Note: the PDK is modified. The flow below ran on IHP SG13G2 with a modified .lib file, in which the cells' delays, pin capacitances and power were randomly rescaled. The results are therefore not those of the original IHP SG13G2. The other PDK files (.lef, .gds, wire RC) are unchanged.

==> src/rtl/cache_flush_sequencer_if.sv <==
// Signal bundle between the flush sequencer, the kernel control path and the cache request port.
// perf_cycles_out is present only when CACHE_FLUSH_PERF_EN is defined.
interface cache_flush_sequencer_if #(
  parameter int ADDR_W = 64
);
  logic              start_in;
  logic [ADDR_W-1:0] base_addr_in;
  logic              req_valid_out;
  logic [ADDR_W-1:0] req_addr_out;
  logic              req_ready_in;
  logic              resp_valid_in;
  logic              busy_out;
  logic              done_out;
  logic              err_out;
`ifdef CACHE_FLUSH_PERF_EN
  logic [31:0]       perf_cycles_out;
`endif

  // The sequencer is the master of the cache request port.
  modport master (
    input  start_in, base_addr_in, req_ready_in, resp_valid_in,
    output req_valid_out, req_addr_out, busy_out, done_out, err_out
`ifdef CACHE_FLUSH_PERF_EN
    , output perf_cycles_out
`endif
  );

  modport slave (
    output start_in, base_addr_in, req_ready_in, resp_valid_in,
    input  req_valid_out, req_addr_out, busy_out, done_out, err_out
`ifdef CACHE_FLUSH_PERF_EN
    , input perf_cycles_out
`endif
  );
endinterface

==> src/rtl/cache_flush_sequencer.sv <==
// Sweeps every (set, way) slot of the cache with throttled line reads, then pulses done.
// Optional busy-cycle counter (perf_cycles_out) is enabled by defining CACHE_FLUSH_PERF_EN.
module cache_flush_sequencer #(
  parameter int ADDR_W          = 64,
  parameter int NUM_WAYS        = 4,
  parameter int LINE_BYTES      = 64,
  parameter int CACHE_BYTES     = 32768,
  parameter int MAX_OUTSTANDING = 16
) (
  input logic                     ap_clk,
  input logic                     ap_rst_n,
  cache_flush_sequencer_if.master bus
);

  localparam int LINE_LOG = $clog2(LINE_BYTES);
  localparam int WAY_LOG  = $clog2(NUM_WAYS);
  localparam int NUM_SETS = CACHE_BYTES >> (LINE_LOG + WAY_LOG);
  localparam int COUNT    = NUM_SETS * NUM_WAYS;
  localparam int CNT_W    = $clog2(COUNT + 1);
  localparam int OUT_W    = $clog2(MAX_OUTSTANDING + 1);

  localparam logic [CNT_W-1:0] LAST_SLOT = CNT_W'(COUNT - 1);
  localparam logic [OUT_W-1:0] MAX_OUT   = OUT_W'(MAX_OUTSTANDING);

  typedef enum logic [3:0] {
    IDLE  = 4'b0001,
    ISSUE = 4'b0010,
    DRAIN = 4'b0100,
    DONE  = 4'b1000
  } state_e;

  state_e            state_q, state_d;
  logic [CNT_W-1:0]  issueCnt_q, issueCnt_d;
  logic [OUT_W-1:0]  outCnt_q, outCnt_d;
  logic [ADDR_W-1:0] baseAddr_q, baseAddr_d;
  logic [ADDR_W-1:0] reqAddr_q, reqAddr_d;
  logic              reqValid_q, reqValid_d;
  logic              busy_q, busy_d;
  logic              done_q, done_d;
  logic              err_q, err_d;

  logic              fire;
  logic              startAcc;
  logic              respOk;
  logic [CNT_W-1:0]  issueNext;

  // Set index lands above the way bits, way index lands above the line offset.
  function automatic logic [ADDR_W-1:0] slotOffset(input logic [CNT_W-1:0] slot);
    logic [ADDR_W-1:0] s;
    s = ADDR_W'(slot);
    return ((s >> WAY_LOG) << (LINE_LOG + WAY_LOG)) |
           ((s & ADDR_W'(NUM_WAYS - 1)) << LINE_LOG);
  endfunction

  assign fire      = reqValid_q && bus.req_ready_in;
  assign startAcc  = (state_q == IDLE) && bus.start_in;
  assign respOk    = bus.resp_valid_in && (outCnt_q != '0);
  assign issueNext = issueCnt_q + CNT_W'(1);

  always_ff @(posedge ap_clk or negedge ap_rst_n) begin
    if (!ap_rst_n) begin
      state_q    <= IDLE;
      issueCnt_q <= '0;
      outCnt_q   <= '0;
      baseAddr_q <= '0;
      reqAddr_q  <= '0;
      reqValid_q <= 1'b0;
      busy_q     <= 1'b0;
      done_q     <= 1'b0;
      err_q      <= 1'b0;
    end else begin
      state_q    <= state_d;
      issueCnt_q <= issueCnt_d;
      outCnt_q   <= outCnt_d;
      baseAddr_q <= baseAddr_d;
      reqAddr_q  <= reqAddr_d;
      reqValid_q <= reqValid_d;
      busy_q     <= busy_d;
      done_q     <= done_d;
      err_q      <= err_d;
    end
  end

  // DRAIN tests the registered count, which already includes a response that arrived on entry.
  always_comb begin
    state_d = state_q;
    unique case (state_q)
      IDLE:    if (bus.start_in) state_d = ISSUE;
      ISSUE:   if (fire && (issueCnt_q == LAST_SLOT)) state_d = DRAIN;
      DRAIN:   if (outCnt_q == '0) state_d = DONE;
      DONE:    state_d = IDLE;
      default: state_d = IDLE;
    endcase
  end

  always_comb begin
    issueCnt_d = issueCnt_q;
    baseAddr_d = baseAddr_q;
    reqAddr_d  = reqAddr_q;
    outCnt_d   = outCnt_q;
    err_d      = err_q;

    if (startAcc) begin
      baseAddr_d = bus.base_addr_in;
      reqAddr_d  = bus.base_addr_in;
      issueCnt_d = '0;
      err_d      = 1'b0;
    end else if (fire) begin
      issueCnt_d = issueNext;
      reqAddr_d  = baseAddr_q + slotOffset(issueNext);
    end

    unique case ({fire, respOk})
      2'b10:   outCnt_d = outCnt_q + OUT_W'(1);
      2'b01:   outCnt_d = outCnt_q - OUT_W'(1);
      default: outCnt_d = outCnt_q;
    endcase

    // A stray response also covers ones still in flight across a reset.
    if (bus.resp_valid_in && (outCnt_q == '0)) err_d = 1'b1;

    reqValid_d = (state_d == ISSUE) && (outCnt_d < MAX_OUT);
    busy_d     = (state_d == ISSUE) || (state_d == DRAIN);
    done_d     = (state_d == DONE);
  end

  assign bus.req_valid_out = reqValid_q;
  assign bus.req_addr_out  = reqAddr_q;
  assign bus.busy_out      = busy_q;
  assign bus.done_out      = done_q;
  assign bus.err_out       = err_q;

`ifdef CACHE_FLUSH_PERF_EN
  logic [31:0] perf_q, perf_d;

  always_comb begin
    perf_d = perf_q;
    if (startAcc) perf_d = '0;
    else if (busy_q && (perf_q != 32'hFFFF_FFFF)) perf_d = perf_q + 32'd1;
  end

  always_ff @(posedge ap_clk or negedge ap_rst_n) begin
    if (!ap_rst_n) perf_q <= '0;
    else           perf_q <= perf_d;
  end

  assign bus.perf_cycles_out = perf_q;
`endif

endmodule

==> src/flat_wrapper.sv <==
// flat-port wrapper written by rule: the top's interface ports become plain ports
module cache_flush_sequencer_flat 
#(
  parameter int ADDR_W          = 64,
  parameter int NUM_WAYS        = 4,
  parameter int LINE_BYTES      = 64,
  parameter int CACHE_BYTES     = 32768,
  parameter int MAX_OUTSTANDING = 16
)
  (ap_clk, ap_rst_n, bus_start_in, bus_base_addr_in, bus_req_ready_in, bus_resp_valid_in, bus_req_valid_out, bus_req_addr_out, bus_busy_out, bus_done_out, bus_err_out);
  cache_flush_sequencer_if #(.ADDR_W(ADDR_W)) bus_i ();
  input logic ap_clk;
  input logic ap_rst_n;
  input wire logic [$bits(bus_i.start_in)-1:0] bus_start_in;
  input wire logic [$bits(bus_i.base_addr_in)-1:0] bus_base_addr_in;
  input wire logic [$bits(bus_i.req_ready_in)-1:0] bus_req_ready_in;
  input wire logic [$bits(bus_i.resp_valid_in)-1:0] bus_resp_valid_in;
  output wire logic [$bits(bus_i.req_valid_out)-1:0] bus_req_valid_out;
  output wire logic [$bits(bus_i.req_addr_out)-1:0] bus_req_addr_out;
  output wire logic [$bits(bus_i.busy_out)-1:0] bus_busy_out;
  output wire logic [$bits(bus_i.done_out)-1:0] bus_done_out;
  output wire logic [$bits(bus_i.err_out)-1:0] bus_err_out;
  assign bus_i.start_in = bus_start_in;
  assign bus_i.base_addr_in = bus_base_addr_in;
  assign bus_i.req_ready_in = bus_req_ready_in;
  assign bus_i.resp_valid_in = bus_resp_valid_in;
  assign bus_req_valid_out = bus_i.req_valid_out;
  assign bus_req_addr_out = bus_i.req_addr_out;
  assign bus_busy_out = bus_i.busy_out;
  assign bus_done_out = bus_i.done_out;
  assign bus_err_out = bus_i.err_out;
  cache_flush_sequencer #(.ADDR_W(ADDR_W), .NUM_WAYS(NUM_WAYS), .LINE_BYTES(LINE_BYTES), .CACHE_BYTES(CACHE_BYTES), .MAX_OUTSTANDING(MAX_OUTSTANDING)) u_core (.ap_clk(ap_clk), .ap_rst_n(ap_rst_n), .bus(bus_i));
endmodule
==> config.mk <==
export PLATFORM = ihp-sg13g2
export DESIGN_NAME = cache_flush_sequencer_flat
export DESIGN_NICKNAME = d
export VERILOG_FILES = /design/src/rtl/cache_flush_sequencer_if.sv /design/src/rtl/cache_flush_sequencer.sv /design/src/flat_wrapper.sv
export SDC_FILE = /design/constraint.sdc
export NUM_CORES = 1
export LEC_CHECK = 0
export ABC_AREA = 1
export BUFFER_PORTS_ARGS = -buffer_cell sg13g2_buf_4
export CORE_MARGIN = 30
export CORE_UTILIZATION = 45
export DETAILED_ROUTE_END_ITERATION = 7
export LIB_FILES = /design/modified/sg13g2_stdcell_typ_1p20V_25C.lib
export PLACE_DENSITY = 0.75
export REMOVE_ABC_BUFFERS = 1
export SETUP_SLACK_MARGIN = 0.2
export SYNTH_ARGS = -nofsm -noshare
export SYNTH_HDL_FRONTEND = slang
export SYNTH_SLANG_ARGS = --single-unit
export TNS_END_PERCENT = 30
==> constraint.sdc <==
create_clock -name ap_clk -period 4.25 [get_ports ap_clk]
set_input_delay 1.275 -clock ap_clk [delete_from_list [all_inputs] [get_ports ap_clk]]
set_output_delay 1.275 -clock ap_clk [all_outputs]
set_load 0.03 [all_outputs]
==> ihp-sg13g2_excerpts/config.mk <==
# From ihp-sg13g2/config.mk (excerpt)
# The design's config.mk overrides what is set with ?=.
export DONT_USE_CELLS += \
sg13g2_lgcp_1 \
sg13g2_sighold \
sg13g2_slgcp_1 \
sg13g2_dfrbp_2
export IO_PLACER_V ?= Metal2
export IO_PLACER_H ?= Metal3
export CORE_MARGIN ?= 17.5
export PLACE_DENSITY ?= 0.65
export MIN_ROUTING_LAYER    ?= Metal2
export MAX_ROUTING_LAYER    ?= Metal5
==> ihp-sg13g2_excerpts/tech.lef <==
# From ihp-sg13g2/lef/sg13g2_tech.lef (excerpt)
LAYER Metal1
  TYPE ROUTING ;
  DIRECTION HORIZONTAL ;
  PITCH 0.42 ;
  WIDTH 0.16 ;
END Metal1
LAYER Metal2
  TYPE ROUTING ;
  DIRECTION VERTICAL ;
  PITCH 0.48 ;
  WIDTH 0.20 ;
END Metal2
LAYER Metal3
  TYPE ROUTING ;
  DIRECTION HORIZONTAL ;
  PITCH 0.42 ;
  WIDTH 0.20 ;
END Metal3
LAYER Metal4
  TYPE ROUTING ;
  DIRECTION VERTICAL ;
  PITCH 0.48 ;
  WIDTH 0.20 ;
END Metal4
LAYER Metal5
  TYPE ROUTING ;
  DIRECTION HORIZONTAL ;
  PITCH 0.42 ;
  WIDTH 0.20 ;
END Metal5
# From ihp-sg13g2/lef/sg13g2_stdcell.lef (excerpt)
SITE CoreSite
  CLASS CORE ;
  SIZE 0.48 BY 3.78 ;
END CoreSite
==> ihp-sg13g2_excerpts/setRC.tcl <==
# From ihp-sg13g2/setRC.tcl (excerpt)
# Resistance in kohm and capacitance in pF, per um of wire. Final timing uses extracted values instead.
set_layer_rc -layer Metal2 -resistance 2.53519E-03 -capacitance 1.69121E-04
set_layer_rc -layer Metal3 -resistance 1.54329E-03 -capacitance 1.82832E-04
set_layer_rc -layer Metal4 -resistance 6.31424E-04 -capacitance 1.66454E-04
set_layer_rc -layer Metal5 -resistance 6.84051E-04 -capacitance 8.57431E-05
set_wire_rc -signal -resistance 2.07259E-03 -capacitance 1.73072E-04
set_wire_rc -clock -resistance 2.48603E-03 -capacitance 1.44812E-04
==> ihp-sg13g2_excerpts/modified/cells.lib <==
/* modified .lib: these are not the original PDK's values */
/* Excerpt of the modified library that the flow read. Cells: for some kinds of gate, the type with
   the most total area after synthesis (run 1). Some cells of the worst setup path after synthesis
   (run 1) are included. Delay tables are given for some arcs of that path, cut to the rows and
   columns near its slews and loads. Of an arc's conditions, only those that set its delay on the
   path are kept. The other tables are samples, cut to their first index points. Everything else is
   left out. */
/* /design/modified/sg13g2_stdcell_typ_1p20V_25C.lib (modified) */
library (sg13g2_stdcell_typ_1p20V_25C) {
  delay_model : table_lookup;
  capacitive_load_unit (1,pf);
  leakage_power_unit : "1pW";
  time_unit : "1ns";
  voltage_unit : "1V";
  input_threshold_pct_fall : 50;
  input_threshold_pct_rise : 50;
  nom_voltage : 1.2;
  output_threshold_pct_fall : 50;
  output_threshold_pct_rise : 50;
  slew_lower_threshold_pct_fall : 20;
  slew_lower_threshold_pct_rise : 20;
  slew_upper_threshold_pct_fall : 80;
  slew_upper_threshold_pct_rise : 80;
  power_lut_template (POWER_7x7ds1) {
    variable_1 : input_transition_time;
    variable_2 : total_output_net_capacitance;
  }
  lu_table_template (TIMING_DELAY_7x7ds1) {
    variable_1 : input_net_transition;
    variable_2 : total_output_net_capacitance;
  }
  power_lut_template (passive_POWER_7x1ds1) {
    variable_1 : input_transition_time;
  }
  cell (sg13g2_a21o_1) {
    area : 12.7008;
    pin (X) {
      direction : "output";
      function : "((A1*A2)+B1)";
      max_capacitance : 0.3;
      timing () {
        related_pin : "A1";
        timing_sense : positive_unate;
        timing_type : combinational;
        when : "!B1";
        cell_fall (TIMING_DELAY_7x7ds1) {
          index_1 ("0.0186, 0.0966, 0.174");
          index_2 ("0.001, 0.0234, 0.039");
          values ( \
            "0.0901907, 0.152557, 0.187551", \
            "0.119476, 0.182505, 0.217673", \
            "0.139163, 0.203919, 0.239354" \
          );
        }
      }
    }
    pin (A1) {
      direction : "input";
      capacitance : 0.00309804;
    }
    pin (A2) {
      direction : "input";
      capacitance : 0.00320037;
    }
    pin (B1) {
      direction : "input";
      capacitance : 0.00300006;
    }
  }
  cell (sg13g2_a21oi_1) {
    area : 9.072;
    cell_leakage_power : 52.6594;
    pin (Y) {
      direction : "output";
      function : "!((A1*A2)+B1)";
      max_capacitance : 0.3;
    }
    pin (A1) {
      direction : "input";
      capacitance : 0.00343587;
    }
    pin (A2) {
      direction : "input";
      capacitance : 0.00347642;
    }
    pin (B1) {
      direction : "input";
      capacitance : 0.00328125;
    }
  }
  cell (sg13g2_and2_1) {
    area : 9.072;
    cell_leakage_power : 75.6855;
    pin (X) {
      direction : "output";
      function : "(A*B)";
      max_capacitance : 0.3;
      timing () {
        related_pin : "A";
        timing_sense : positive_unate;
        timing_type : combinational;
        cell_rise (TIMING_DELAY_7x7ds1) {
          index_1 ("0.0186, 0.0966");
          index_2 ("0.001, 0.0234, 0.039");
          values ( \
            "0.0656345, 0.133731, 0.176997", \
            "0.0975023, 0.166563, 0.209753" \
          );
        }
      }
    }
    pin (A) {
      direction : "input";
      capacitance : 0.00371214;
    }
    pin (B) {
      direction : "input";
      capacitance : 0.00370274;
    }
  }
  cell (sg13g2_buf_1) {
    area : 7.2576;
    cell_leakage_power : 51.849;
    pin (X) {
      direction : "output";
      function : "A";
      max_capacitance : 0.3;
      timing () {
        related_pin : "A";
        timing_sense : positive_unate;
        timing_type : combinational;
        cell_rise (TIMING_DELAY_7x7ds1) {
          index_1 ("0.0186, 0.0966");
          index_2 ("0.001, 0.0234, 0.039");
          values ( \
            "0.0417488, 0.0968646, 0.133468", \
            "0.0696984, 0.125352, 0.162015" \
          );
        }
      }
    }
    pin (A) {
      direction : "input";
      capacitance : 0.00282924;
    }
  }
  cell (sg13g2_dfrbpq_1) {
    area : 48.9888;
    cell_leakage_power : 290.994;
    pin (Q) {
      direction : "output";
      function : "IQ";
      max_capacitance : 0.3;
      timing () {
        related_pin : "CLK";
        timing_sense : non_unate;
        timing_type : rising_edge;
        cell_rise (TIMING_DELAY_7x7ds1) {
          index_1 ("0.0186, 0.0966");
          index_2 ("0.001, 0.0234");
          values ( \
            "0.114108, 0.161736", \
            "0.141535, 0.189582" \
          );
        }
      }
    }
    pin (CLK) {
      direction : "input";
      capacitance : 0.00420991;
      internal_power () {
        rise_power (passive_POWER_7x1ds1) {
          index_1 ("0.0186, 0.0966, 0.174");
          values ( \
            "0.0104945, 0.0101275, 0.0101526" \
          );
        }
      }
    }
    pin (D) {
      direction : "input";
      capacitance : 0.00215782;
    }
    pin (RESET_B) {
      direction : "input";
      capacitance : 0.00773172;
    }
    ff (IQ,IQN) {
      clear : "RESET_B'";
      clocked_on : "CLK";
      next_state : "D";
    }
  }
  cell (sg13g2_inv_1) {
    area : 5.4432;
    cell_leakage_power : 51.6626;
    pin (Y) {
      direction : "output";
      function : "!(A)";
      max_capacitance : 0.3;
      timing () {
        related_pin : "A";
        timing_sense : negative_unate;
        timing_type : combinational;
        cell_fall (TIMING_DELAY_7x7ds1) {
          index_1 ("0.0186, 0.0966, 0.174, 0.3294");
          index_2 ("0.001, 0.0234");
          values ( \
            "0.0234629, 0.0851349", \
            "0.0468274, 0.139063", \
            "0.05948, 0.179236", \
            "0.0754824, 0.239351" \
          );
        }
      }
    }
    pin (A) {
      direction : "input";
      capacitance : 0.00412913;
    }
  }
  cell (sg13g2_mux2_1) {
    area : 18.144;
    cell_leakage_power : 133.023;
    pin (X) {
      direction : "output";
      function : "(!S*A0)+(S*A1)";
      max_capacitance : 0.3;
      timing () {
        related_pin : "A0";
        timing_sense : positive_unate;
        timing_type : combinational;
        cell_rise (TIMING_DELAY_7x7ds1) {
          index_1 ("0.0186, 0.0966");
          index_2 ("0.001, 0.0234");
          values ( \
            "0.0528785, 0.100146", \
            "0.0766482, 0.124138" \
          );
        }
      }
    }
    pin (A0) {
      direction : "input";
      capacitance : 0.00350349;
    }
    pin (A1) {
      direction : "input";
      capacitance : 0.00363461;
    }
    pin (S) {
      direction : "input";
      capacitance : 0.00636339;
    }
  }
  cell (sg13g2_nand2_1) {
    area : 7.2576;
    cell_leakage_power : 61.7467;
    pin (Y) {
      direction : "output";
      function : "!(A*B)";
      max_capacitance : 0.3;
      internal_power () {
        related_pin : "B";
        rise_power (POWER_7x7ds1) {
          index_1 ("0.0186, 0.0966");
          index_2 ("0.001, 0.0234");
          values ( \
            "0.00157288, 0.00169185", \
            "0.00144987, 0.00158208" \
          );
        }
      }
    }
    pin (A) {
      direction : "input";
      capacitance : 0.00424232;
    }
    pin (B) {
      direction : "input";
      capacitance : 0.00437784;
    }
  }
  cell (sg13g2_nand4_1) {
    area : 10.8864;
    pin (Y) {
      direction : "output";
      function : "!(A*B*C*D)";
      max_capacitance : 0.3;
      timing () {
        related_pin : "A";
        timing_sense : negative_unate;
        timing_type : combinational;
        cell_fall (TIMING_DELAY_7x7ds1) {
          index_1 ("0.174, 0.3294");
          index_2 ("0.001, 0.0234, 0.039");
          values ( \
            "0.068141, 0.202839, 0.285744", \
            "0.0858036, 0.243092, 0.330121" \
          );
        }
      }
    }
    pin (A) {
      direction : "input";
      capacitance : 0.00422041;
    }
    pin (B) {
      direction : "input";
      capacitance : 0.0044252;
    }
    pin (C) {
      direction : "input";
      capacitance : 0.00445273;
    }
    pin (D) {
      direction : "input";
      capacitance : 0.00440903;
    }
  }
  cell (sg13g2_nor2_1) {
    area : 7.2576;
    cell_leakage_power : 42.291;
    pin (Y) {
      direction : "output";
      function : "!(A+B)";
      max_capacitance : 0.3;
    }
    pin (A) {
      direction : "input";
      capacitance : 0.00425695;
    }
    pin (B) {
      direction : "input";
      capacitance : 0.00408668;
    }
  }
  cell (sg13g2_nor2b_1) {
    area : 9.072;
    pin (Y) {
      direction : "output";
      function : "!(A+!B_N)";
      max_capacitance : 0.3;
      timing () {
        related_pin : "A";
        timing_sense : negative_unate;
        timing_type : combinational;
        cell_rise (TIMING_DELAY_7x7ds1) {
          index_1 ("0.0186, 0.0966, 0.174");
          index_2 ("0.001, 0.0234");
          values ( \
            "0.0307301, 0.146237", \
            "0.0506811, 0.176923", \
            "0.0614362, 0.206018" \
          );
        }
      }
    }
    pin (A) {
      direction : "input";
      capacitance : 0.00409287;
    }
    pin (B_N) {
      direction : "input";
      capacitance : 0.0031723;
    }
  }
  cell (sg13g2_o21ai_1) {
    area : 9.072;
    cell_leakage_power : 82.316;
    pin (Y) {
      direction : "output";
      function : "!((A1+A2)*B1)";
      max_capacitance : 0.3;
      timing () {
        related_pin : "A2";
        timing_sense : negative_unate;
        timing_type : combinational;
        cell_rise (TIMING_DELAY_7x7ds1) {
          index_1 ("0.0186, 0.0966, 0.174");
          index_2 ("0.001, 0.0234");
          values ( \
            "0.0491264, 0.181746", \
            "0.0738338, 0.211673", \
            "0.0911753, 0.240908" \
          );
        }
      }
      internal_power () {
        related_pin : "B1";
        rise_power (POWER_7x7ds1) {
          index_1 ("0.0186, 0.0966");
          index_2 ("0.001, 0.0234");
          values ( \
            "0.0021922, 0.00285698", \
            "0.00199367, 0.00255146" \
          );
        }
      }
    }
    pin (A1) {
      direction : "input";
      capacitance : 0.00509104;
    }
    pin (A2) {
      direction : "input";
      capacitance : 0.00504431;
    }
    pin (B1) {
      direction : "input";
      capacitance : 0.00484654;
    }
  }
  cell (sg13g2_or2_2) {
    area : 10.8864;
    cell_leakage_power : 87.4219;
    pin (X) {
      direction : "output";
      function : "(A+B)";
      max_capacitance : 0.6;
      timing () {
        related_pin : "A";
        timing_sense : positive_unate;
        timing_type : combinational;
        cell_rise (TIMING_DELAY_7x7ds1) {
          index_1 ("0.0186, 0.0966, 0.174");
          index_2 ("0.001, 0.0468, 0.078");
          values ( \
            "0.0732351, 0.152006, 0.200025", \
            "0.118934, 0.19855, 0.246551", \
            "0.150152, 0.232125, 0.280047" \
          );
        }
      }
    }
    pin (A) {
      direction : "input";
      capacitance : 0.00245609;
    }
    pin (B) {
      direction : "input";
      capacitance : 0.00228363;
    }
  }
  cell (sg13g2_xnor2_1) {
    area : 14.5152;
    cell_leakage_power : 120.756;
    pin (Y) {
      direction : "output";
      function : "!(A^B)";
      max_capacitance : 0.3;
      timing () {
        related_pin : "B";
        timing_sense : positive_unate;
        timing_type : combinational;
        when : "A";
        cell_fall (TIMING_DELAY_7x7ds1) {
          index_1 ("0.0186, 0.0966");
          index_2 ("0.001, 0.0234, 0.039");
          values ( \
            "0.0568325, 0.12892, 0.179181", \
            "0.0821268, 0.156121, 0.206556" \
          );
        }
      }
    }
    pin (A) {
      direction : "input";
      capacitance : 0.00618397;
    }
    pin (B) {
      direction : "input";
      capacitance : 0.00559714;
    }
  }
}
(results with the modified .lib)
* The excerpt's cells in the synthesized netlist (run 1) *
instances and area
  cell              count  total area (µm²)
  dfrbpq_1          150    7348.3
  nand2_1           182    1320.9
  o21ai_1           127    1152.1
  inv_1             175    952.6
  nand4_1           42     457.2
  nor2_1            50     362.9
  a21oi_1           31     281.2
  buf_1             37     268.5
  mux2_1            13     235.9
  nor2b_1           19     172.4
  xnor2_1           11     159.7
  a21o_1            4      50.8
  and2_1            3      27.2
  or2_2             2      21.8
  other types (17)  187    2003.1
  all cells         1033   14814.6

* Slew, load and delay along the worst setup path after synthesis (run 1) *
OpenSTA, ideal clock, no wires.

launch
  kind = input-to-reg
  input arrival = 1.2750 ns

arcs
  cell     timing arc  edge in and out  slew at the input (ns)  load capacitance (pF)  cell delay (ns)
  nand2_1  B -> Y      fall -> rise     0.0000                  0.0182                 0.0443
  inv_1    A -> Y      rise -> fall     0.0610                  0.0127                 0.0771
  nor2_1   A -> Y      fall -> rise     0.0613                  0.0183                 0.1386
  inv_1    A -> Y      rise -> fall     0.1473                  0.0130                 0.1141
  o21ai_1  A2 -> Y     fall -> rise     0.0820                  0.0218                 0.1966
  nand4_1  A -> Y      rise -> fall     0.2084                  0.0031                 0.0852
  a21o_1   A1 -> X     fall -> fall     0.0682                  0.0056                 0.1216
  xnor2_1  B -> Y      fall -> fall     0.0349                  0.0062                 0.0788
  nor2b_1  A -> Y      fall -> rise     0.0457                  0.0021                 0.0437

at the end point
  arrival time = 2.1750 ns
  data required time = 4.1616 ns
  setup slack = 1.9866 ns

(results with the modified .lib)
==> results of run 1 <==
worst min-delay path by stage:
stage | startpoint | to | slack [ns] | depth (start not counted)
after floorplan | u_core.outCnt_q[3] | u_core.outCnt_q[3] | 0.20 | 1
after global placement | u_core.outCnt_q[3] | u_core.outCnt_q[3] | 0.21 | 1
after detailed placement | u_core.outCnt_q[3] | u_core.outCnt_q[3] | 0.22 | 1
after CTS | u_core.outCnt_q[3] | u_core.outCnt_q[3] | 0.22 | 1
after global routing | u_core.outCnt_q[3] | u_core.outCnt_q[3] | 0.24 | 1
final | u_core.outCnt_q[3] | u_core.outCnt_q[3] | 0.22 | 1
routing by layer:
metal	wire length, µm	up-vias	GRT usage	share of wire
Metal5	11	-	0	0.00034
Metal4	766	2	0.00105	0.024
Metal3	13900	115	0.112	0.43
Metal2	17300	3342	0.183	0.54
Metal1	-	3903	-	-
stage by stage:
stage	setup WS (ns)	instance area, µm²
global placement	1.38	16900
CTS	1.51	18400
finish	1.47	18400
global route	1.24	18400
floorplan	-5.44	14300
detailed placement	1.33	16900
report_power, final:
group | switching (mW) | total (mW) | internal [mW]
Sequential | 0.332 | 2.99 | 2.66
Clock | 0.627 | 1.90 | 1.27
Combinational | 1.47 | 2.38 | 0.918
flip-flops by register name, indices dropped and copies added, names as in the netlist:
register	count
u_core.baseAddr_q	64
u_core.issueCnt_q	10
u_core.bus.err_out	1
u_core.outCnt_q	5
u_core.bus.req_valid_out	1
u_core.bus.req_addr_out	64
u_core.bus.busy_out	1
u_core.bus.done_out	1
u_core.state_q	3
Yosys cell counts:
library cell	n	area, µm²
nand2_1	182	1320
inv_1	175	953
dfrbpq_1	150	7350
o21ai_1	127	1150
nand3_1	71	644
nor2_1	50	363
nand4_1	42	457
nand2b_1	40	363
buf_1	37	269
a21oi_1	31	281
nor2b_1	19	172
nor3_1	18	163
nand3b_1	15	191
mux2_1	13	236
xnor2_1	11	160
nor4_1	10	109
nand2_2	6	65.3
buf_8	5	118
nor2b_2	5	63.5
a21o_1	4	50.8
and2_1	3	27.2
xor2_1	3	43.5
and3_1	2	25.4
buf_16	2	90.7
inv_2	2	14.5
nand2b_2	2	29.0
nor2_2	2	21.8
nor3_2	2	32.7
or2_2	2	21.8
buf_4	1	14.5
dlygate4sd2_1	1	14.5
kinds of logic (layout without fill, tap and decap cells):
group                     count (synthesis)  after routing  synth area share
AOI/OAI and AO/OA                       162            162             0.100
muxes                                    13             13            0.0159
xor gates and xnor gates                 14             14            0.0137
DFF                                     150            150             0.496
buffers and inverters                   223            455            0.0994
and+or+nand+nor                         471            471             0.275
cell type report:
type	instances	area, µm²	share of cell area
Clock buffer	49	1500	0.0816
Clock inverter	10	54.4	0.00295
Inverter	177	967	0.0524
Multi-Input combinational cell	660	5990	0.325
Sequential cell	150	7350	0.398
Timing Repair Buffer	219	2580	0.140
==> impl_metrics.py, run 1 <==
metrics = {
    "route": {
        "vias": 7362,
        "drcViolationCount": 0,
        "post_drt_wl_per_cell_um": 25.3,
        "dr.pass1.iters": 4,
        "postRouteAntennaNets": 0,
        "drt_wl_total_mm": 31.9,
        "first_iter_violations": 321,
        "viasPerCell": 5.82,
    },
    "power_and_ir_drop": {
        "irDropWorstVdd_v": 0.00778,
        "p_leak_nw": 693,
        "p_total_mw": 7.27,
        "p_per_area_nw_per_um2": 394,
    },
    "final_layout": {
        "drive_gt1_frac": 0.163,
        "stdcell_count": 1265,
        "final_core_utilization": 0.574,
        "mostFrequentLayoutCells": "inv_1 (185), nand2_1 (182), dfrbpq_1 (150)",
        "area_delta_synth_final_pct": 24.5,
        "n_antenna_cell": 0,
        "nNetsFinal": 1326,
        "final_common_cell": "inv_1",
        "n_fill_cell": 1772,
    },
    "worst_setup_path": {
        "cp_slowest_cell": "nand4_1",
        "rr_endpoint": "u_core.bus.req_addr_out[55]",
        "reg2reg_depth": 22,
        "startpoint": "u_core.issueCnt_q[1]",
        "path_max_fanout": 7,
        "r2r_start": "u_core.issueCnt_q[1]",
        "critPathTopFamily": "simple AND/OR/NAND/NOR gates",
        "cp-start-kind": "flip-flop",
        "arrival_ns": 3.03,
        "cpMostUsedCell": "nand3_1",
        "cp.depth": 22,
        "worstSetupEndpointType": "flip-flop",
        "critPathMaxStageDelay_ns": 0.28,
        "r2r_slack_ns": 1.47,
        "crit_required_ns": 4.50,
        "cp-endpoint": "u_core.bus.req_addr_out[55]",
        "worst-path-buf-inv": 2,
        "path_cells": "nand3_1 > nor2_2 > nand3_1 > nand2b_2 > nor2_2 > xnor2_1 > nand2b_1 > inv_1 > nor2b_2 > nand3_1 > nand2_2 > nand4_1 > nor2b_2 > nand4_1 > nor2b_2 > nand4_1 > nor3_2 > nand2b_1 > nand3_1 > nand2b_1 > nand2_2 > inv_2",
        "crit_type": "flip-flop to flip-flop",
    },
    "clock_network": {
        "clkSinkCount": 150,
        "cts_tree": "done",
        "cts-resized-gates": 0,
        "insertion_delay_ns": 0.34,
        "cts_setup_buffers": 0,
        "cts_root_buffer": "buf_8",
        "cts_inserted_buffers": 49,
        "h-tree-depth": 5,
        "cts_hold_buf": 0,
        "clkSlewWorstSetupHoldPaths_ns": 0.02,
        "clk_path_buf_depth": 3,
    },
    "timing": {
        "hold_viol": 0,
        "post-route-period-util": 0.654,
        "maxSlewViolCount": 0,
        "hold_ws_ns": 0.225,
        "worstMarginPinSlew_ns": 0.378,
        "setup_tns_ns": 0,
        "fin_skew_ns": 0.00605,
        "drv_fanout": 1,
        "period_minus_slack_ns": 2.78,
        "max_freq_mhz": 360,
        "max_slew_margin": 0.849,
        "setup_viol": 0,
        "rsz0062_at_grt": "no",
    },
    "placed_design": {
        "dp_hpwl_mm": 25.2,
        "dp_cells": 1206,
        "place.gp.congestion": 0.527,
        "io_buffers": 136,
    },
    "synthesis": {
        "synthDistinctLibCells": 31,
        "synth_area_um2": 14800,
        "synth_warnings": 1,
        "synth_cells": 1033,
        "ys_seq_area_frac": 0.496,
        "avgSynthCellArea_um2": 14.3,
        "ys_seq_elements": 150,
    },
    "die": {
        "row_count": 47,
        "dieArea_um2": 58300,
        "core-area_um2": 32100,
        "fp.dieW_um": 241,
        "ioPinCount": 137,
        "die_h_um": 241,
        "start_util": 0.461,
        "tap_cells": 0,
    },
    "run": {
        "max_cap_violations": 0,
    },
    "outcome": {
        "violations": "fanout limit",
        "run_status": "finished, violations left",
    },
    "global_routing": {
        "antenna_found_initial": 0,
        "grt_overflow_total": 0,
        "track_usage": 0.0722,
        "grt_max_degree": 17,
        "grt_pass1_vias": 7484,
        "grt_pass1_wl_mm": 48.9,
    },
    "worst_hold_path": {
        "hold_path_class": "flip-flop to flip-flop",
    },
}
Note: power is estimated with default switching activity, not from simulation.
==> run 2, diff against run 1 <==
==> constraint.sdc (replaced) <==
create_clock -name ap_clk -period 2.9 [get_ports ap_clk]
set_input_delay 0.87 -clock ap_clk [delete_from_list [all_inputs] [get_ports ap_clk]]
set_output_delay 0.87 -clock ap_clk [all_outputs]
set_load 0.03 [all_outputs]
(results with the modified .lib)
==> impl_metrics.py, run 2 (synthesized netlist as in run 1, its figures left out) <==
metrics = {
    "placed_design": {
        "placed_cell_area_um2": 16900,
        "io_buffers": 136,
        "place.gp.congestion": 0.521,
        "dp_cells": 1212,
        "dp_hpwl_mm": 25.5,
        "dp_slack_ns": 0.379,
    },
    "clock_network": {
        "cts_inserted_buffers": 49,
        "h-tree-depth": 5,
        "clkSinkCount": 150,
        "cts_tree": "done",
        "clk_path_buf_depth": 3,
        "insertion_delay_ns": 0.34,
        "clkSlewWorstSetupHoldPaths_ns": 0.02,
        "cts_root_buffer": "buf_8",
        "cts-resized-gates": 0,
    },
    "worst_setup_path": {
        "cp_slowest_cell": "dfrbpq_1",
        "arrival_ns": 2.72,
        "critPathTopFamily": "simple AND/OR/NAND/NOR gates",
        "worstSetupEndpointType": "flip-flop",
        "path_max_fanout": 6,
        "critPathMaxStageDelay_ns": 0.19,
        "crit_required_ns": 3.15,
        "cp-start-kind": "flip-flop",
        "cpMostUsedCell": "nand3_1",
        "worst-path-buf-inv": 4,
        "crit_type": "flip-flop to flip-flop",
    },
    "timing": {
        "setup_viol": 0,
        "fin_skew_ns": 0.00667,
        "max_slew_margin": 0.838,
        "worst_slack_ns": 0.432,
        "rsz0062_at_grt": "no",
        "post-route-period-util": 0.851,
        "drv_fanout": 1,
        "hold_viol": 0,
        "max_freq_mhz": 405,
        "hold_ws_ns": 0.222,
        "maxSlewViolCount": 0,
        "period_minus_slack_ns": 2.47,
        "worstMarginPinSlew_ns": 0.405,
        "setup_tns_ns": 0,
    },
    "run": {
        "max_cap_violations": 0,
    },
    "final_layout": {
        "finalInstanceArea_um2": 18600,
        "area_delta_synth_final_pct": 25.2,
        "mostFrequentLayoutCells": "inv_1 (185), nand2_1 (182), dfrbpq_1 (150)",
        "final_common_cell": "inv_1",
        "n_antenna_cell": 0,
        "stdcell_count": 1275,
        "drive_gt1_frac": 0.169,
        "nNetsFinal": 1336,
        "final_core_utilization": 0.577,
    },
    "global_routing": {
        "use_metal4": 0.000373,
        "grtUsagemetal3": 0.111,
        "track_usage": 0.0733,
        "grt_pass1_wl_mm": 49.7,
        "grt_pass1_vias": 7579,
        "metal2_usage": 0.190,
        "grt.busiest_layer": "Metal2",
        "grt_overflow_total": 0,
        "antenna_found_initial": 0,
        "grt_max_degree": 17,
    },
    "die": {
        "row_count": 47,
        "die_h_um": 241,
        "start_util": 0.461,
        "core-area_um2": 32100,
        "ioPinCount": 137,
        "dieArea_um2": 58300,
        "tap_cells": 0,
        "fp.dieW_um": 241,
    },
    "power_and_ir_drop": {
        "p_switching_mw": 3.55,
        "combPwrFrac": 0.330,
        "seq_power_share": 0.410,
        "power_frac_clock": 0.260,
        "p_sw_frac": 0.333,
        "p_total_mw": 10.7,
        "p_per_area_nw_per_um2": 575,
        "p_leak_nw": 684,
        "p_int_mw": 7.12,
        "irDropWorstVdd_v": 0.0101,
    },
    "route": {
        "drcViolationCount": 0,
        "first_iter_violations": 338,
        "drt_wl_total_mm": 32.2,
        "vias": 7454,
        "post_drt_wl_per_cell_um": 25.3,
        "dr.pass1.iters": 4,
        "postRouteAntennaNets": 0,
        "viasPerCell": 5.85,
    },
    "outcome": {
        "run_status": "finished, violations left",
        "violations": "fanout limit",
    },
    "worst_hold_path": {
        "hold_path_class": "flip-flop to flip-flop",
    },
}
[run 2: per-layer routing]
metal	part of all wire	routed length (µm)
Metal2	0.55	17800
Metal3	0.42	13500
Metal4	0.027	874
Metal5	0.00075	24
[run 2: final cells by class]
class / count / area [µm²]
multi-input combinational: 660 / 5990
inverter: 177 / 967
clock buffer: 49 / 1500
sequential: 150 / 7350
fill: 1801 / 13600
clock inverter: 10 / 54.4
timing repair buffer: 229 / 2690
[run 2: worst register-to-register path: stages (launching register included)]
cell	delay [ns]
dfrbpq_1	0.19
nand3_1	0.12
nor2_2	0.08
nand3_1	0.08
nand2b_2	0.11
nor2_2	0.10
xnor2_1	0.09
nand2b_1	0.05
inv_1	0.05
nor2b_2	0.06
nand3_1	0.10
nand2_2	0.04
nand4_1	0.13
buf_1	0.14
nor3_2	0.14
nand3_1	0.08
buf_4	0.08
nor2_1	0.08
nand2_1	0.09
nor2_1	0.10
nand2_1	0.11
nor2b_2	0.13
nand4_1	0.11
nand3_1	0.06
nand2_1	0.04
inv_1	0.03
[run 2: path summary, 6_finish.rpt]
check,slack (ns),startpoint,depth (start not counted),end
worst max-delay path,0.43,u_core.issueCnt_q[1],25,u_core.bus.req_addr_out[56]
worst min-delay path,0.22,u_core.outCnt_q[3],1,u_core.outCnt_q[3]
worst max register to register,0.43,u_core.issueCnt_q[1],25,u_core.bus.req_addr_out[56]
worst min register to register,0.22,u_core.outCnt_q[3],1,u_core.outCnt_q[3]
max in group asynchronous,1.55,ap_rst_n,4,u_core.bus.req_addr_out[15]
min in group asynchronous,0.72,ap_rst_n,1,u_core.bus.req_addr_out[26]
[run 2: timing repair]
item,in CTS,in global routing
endpoints found under the setup margin,0,13
hold buffers,0,0
hold endpoints to repair,0,0
setup buffers,0,4
[run 2: power groups by stage]
stage | clock network, mW | registers, mW | logic, mW
CTS | 2.80 | 4.38 | 3.55
global placement | 0 | 4.37 | 3.47
global route | 2.90 | 4.45 | 3.86
detailed placement | 0 | 4.39 | 3.53
finish | 2.78 | 4.38 | 3.52
floorplan | 0 | 4.68 | 2.10
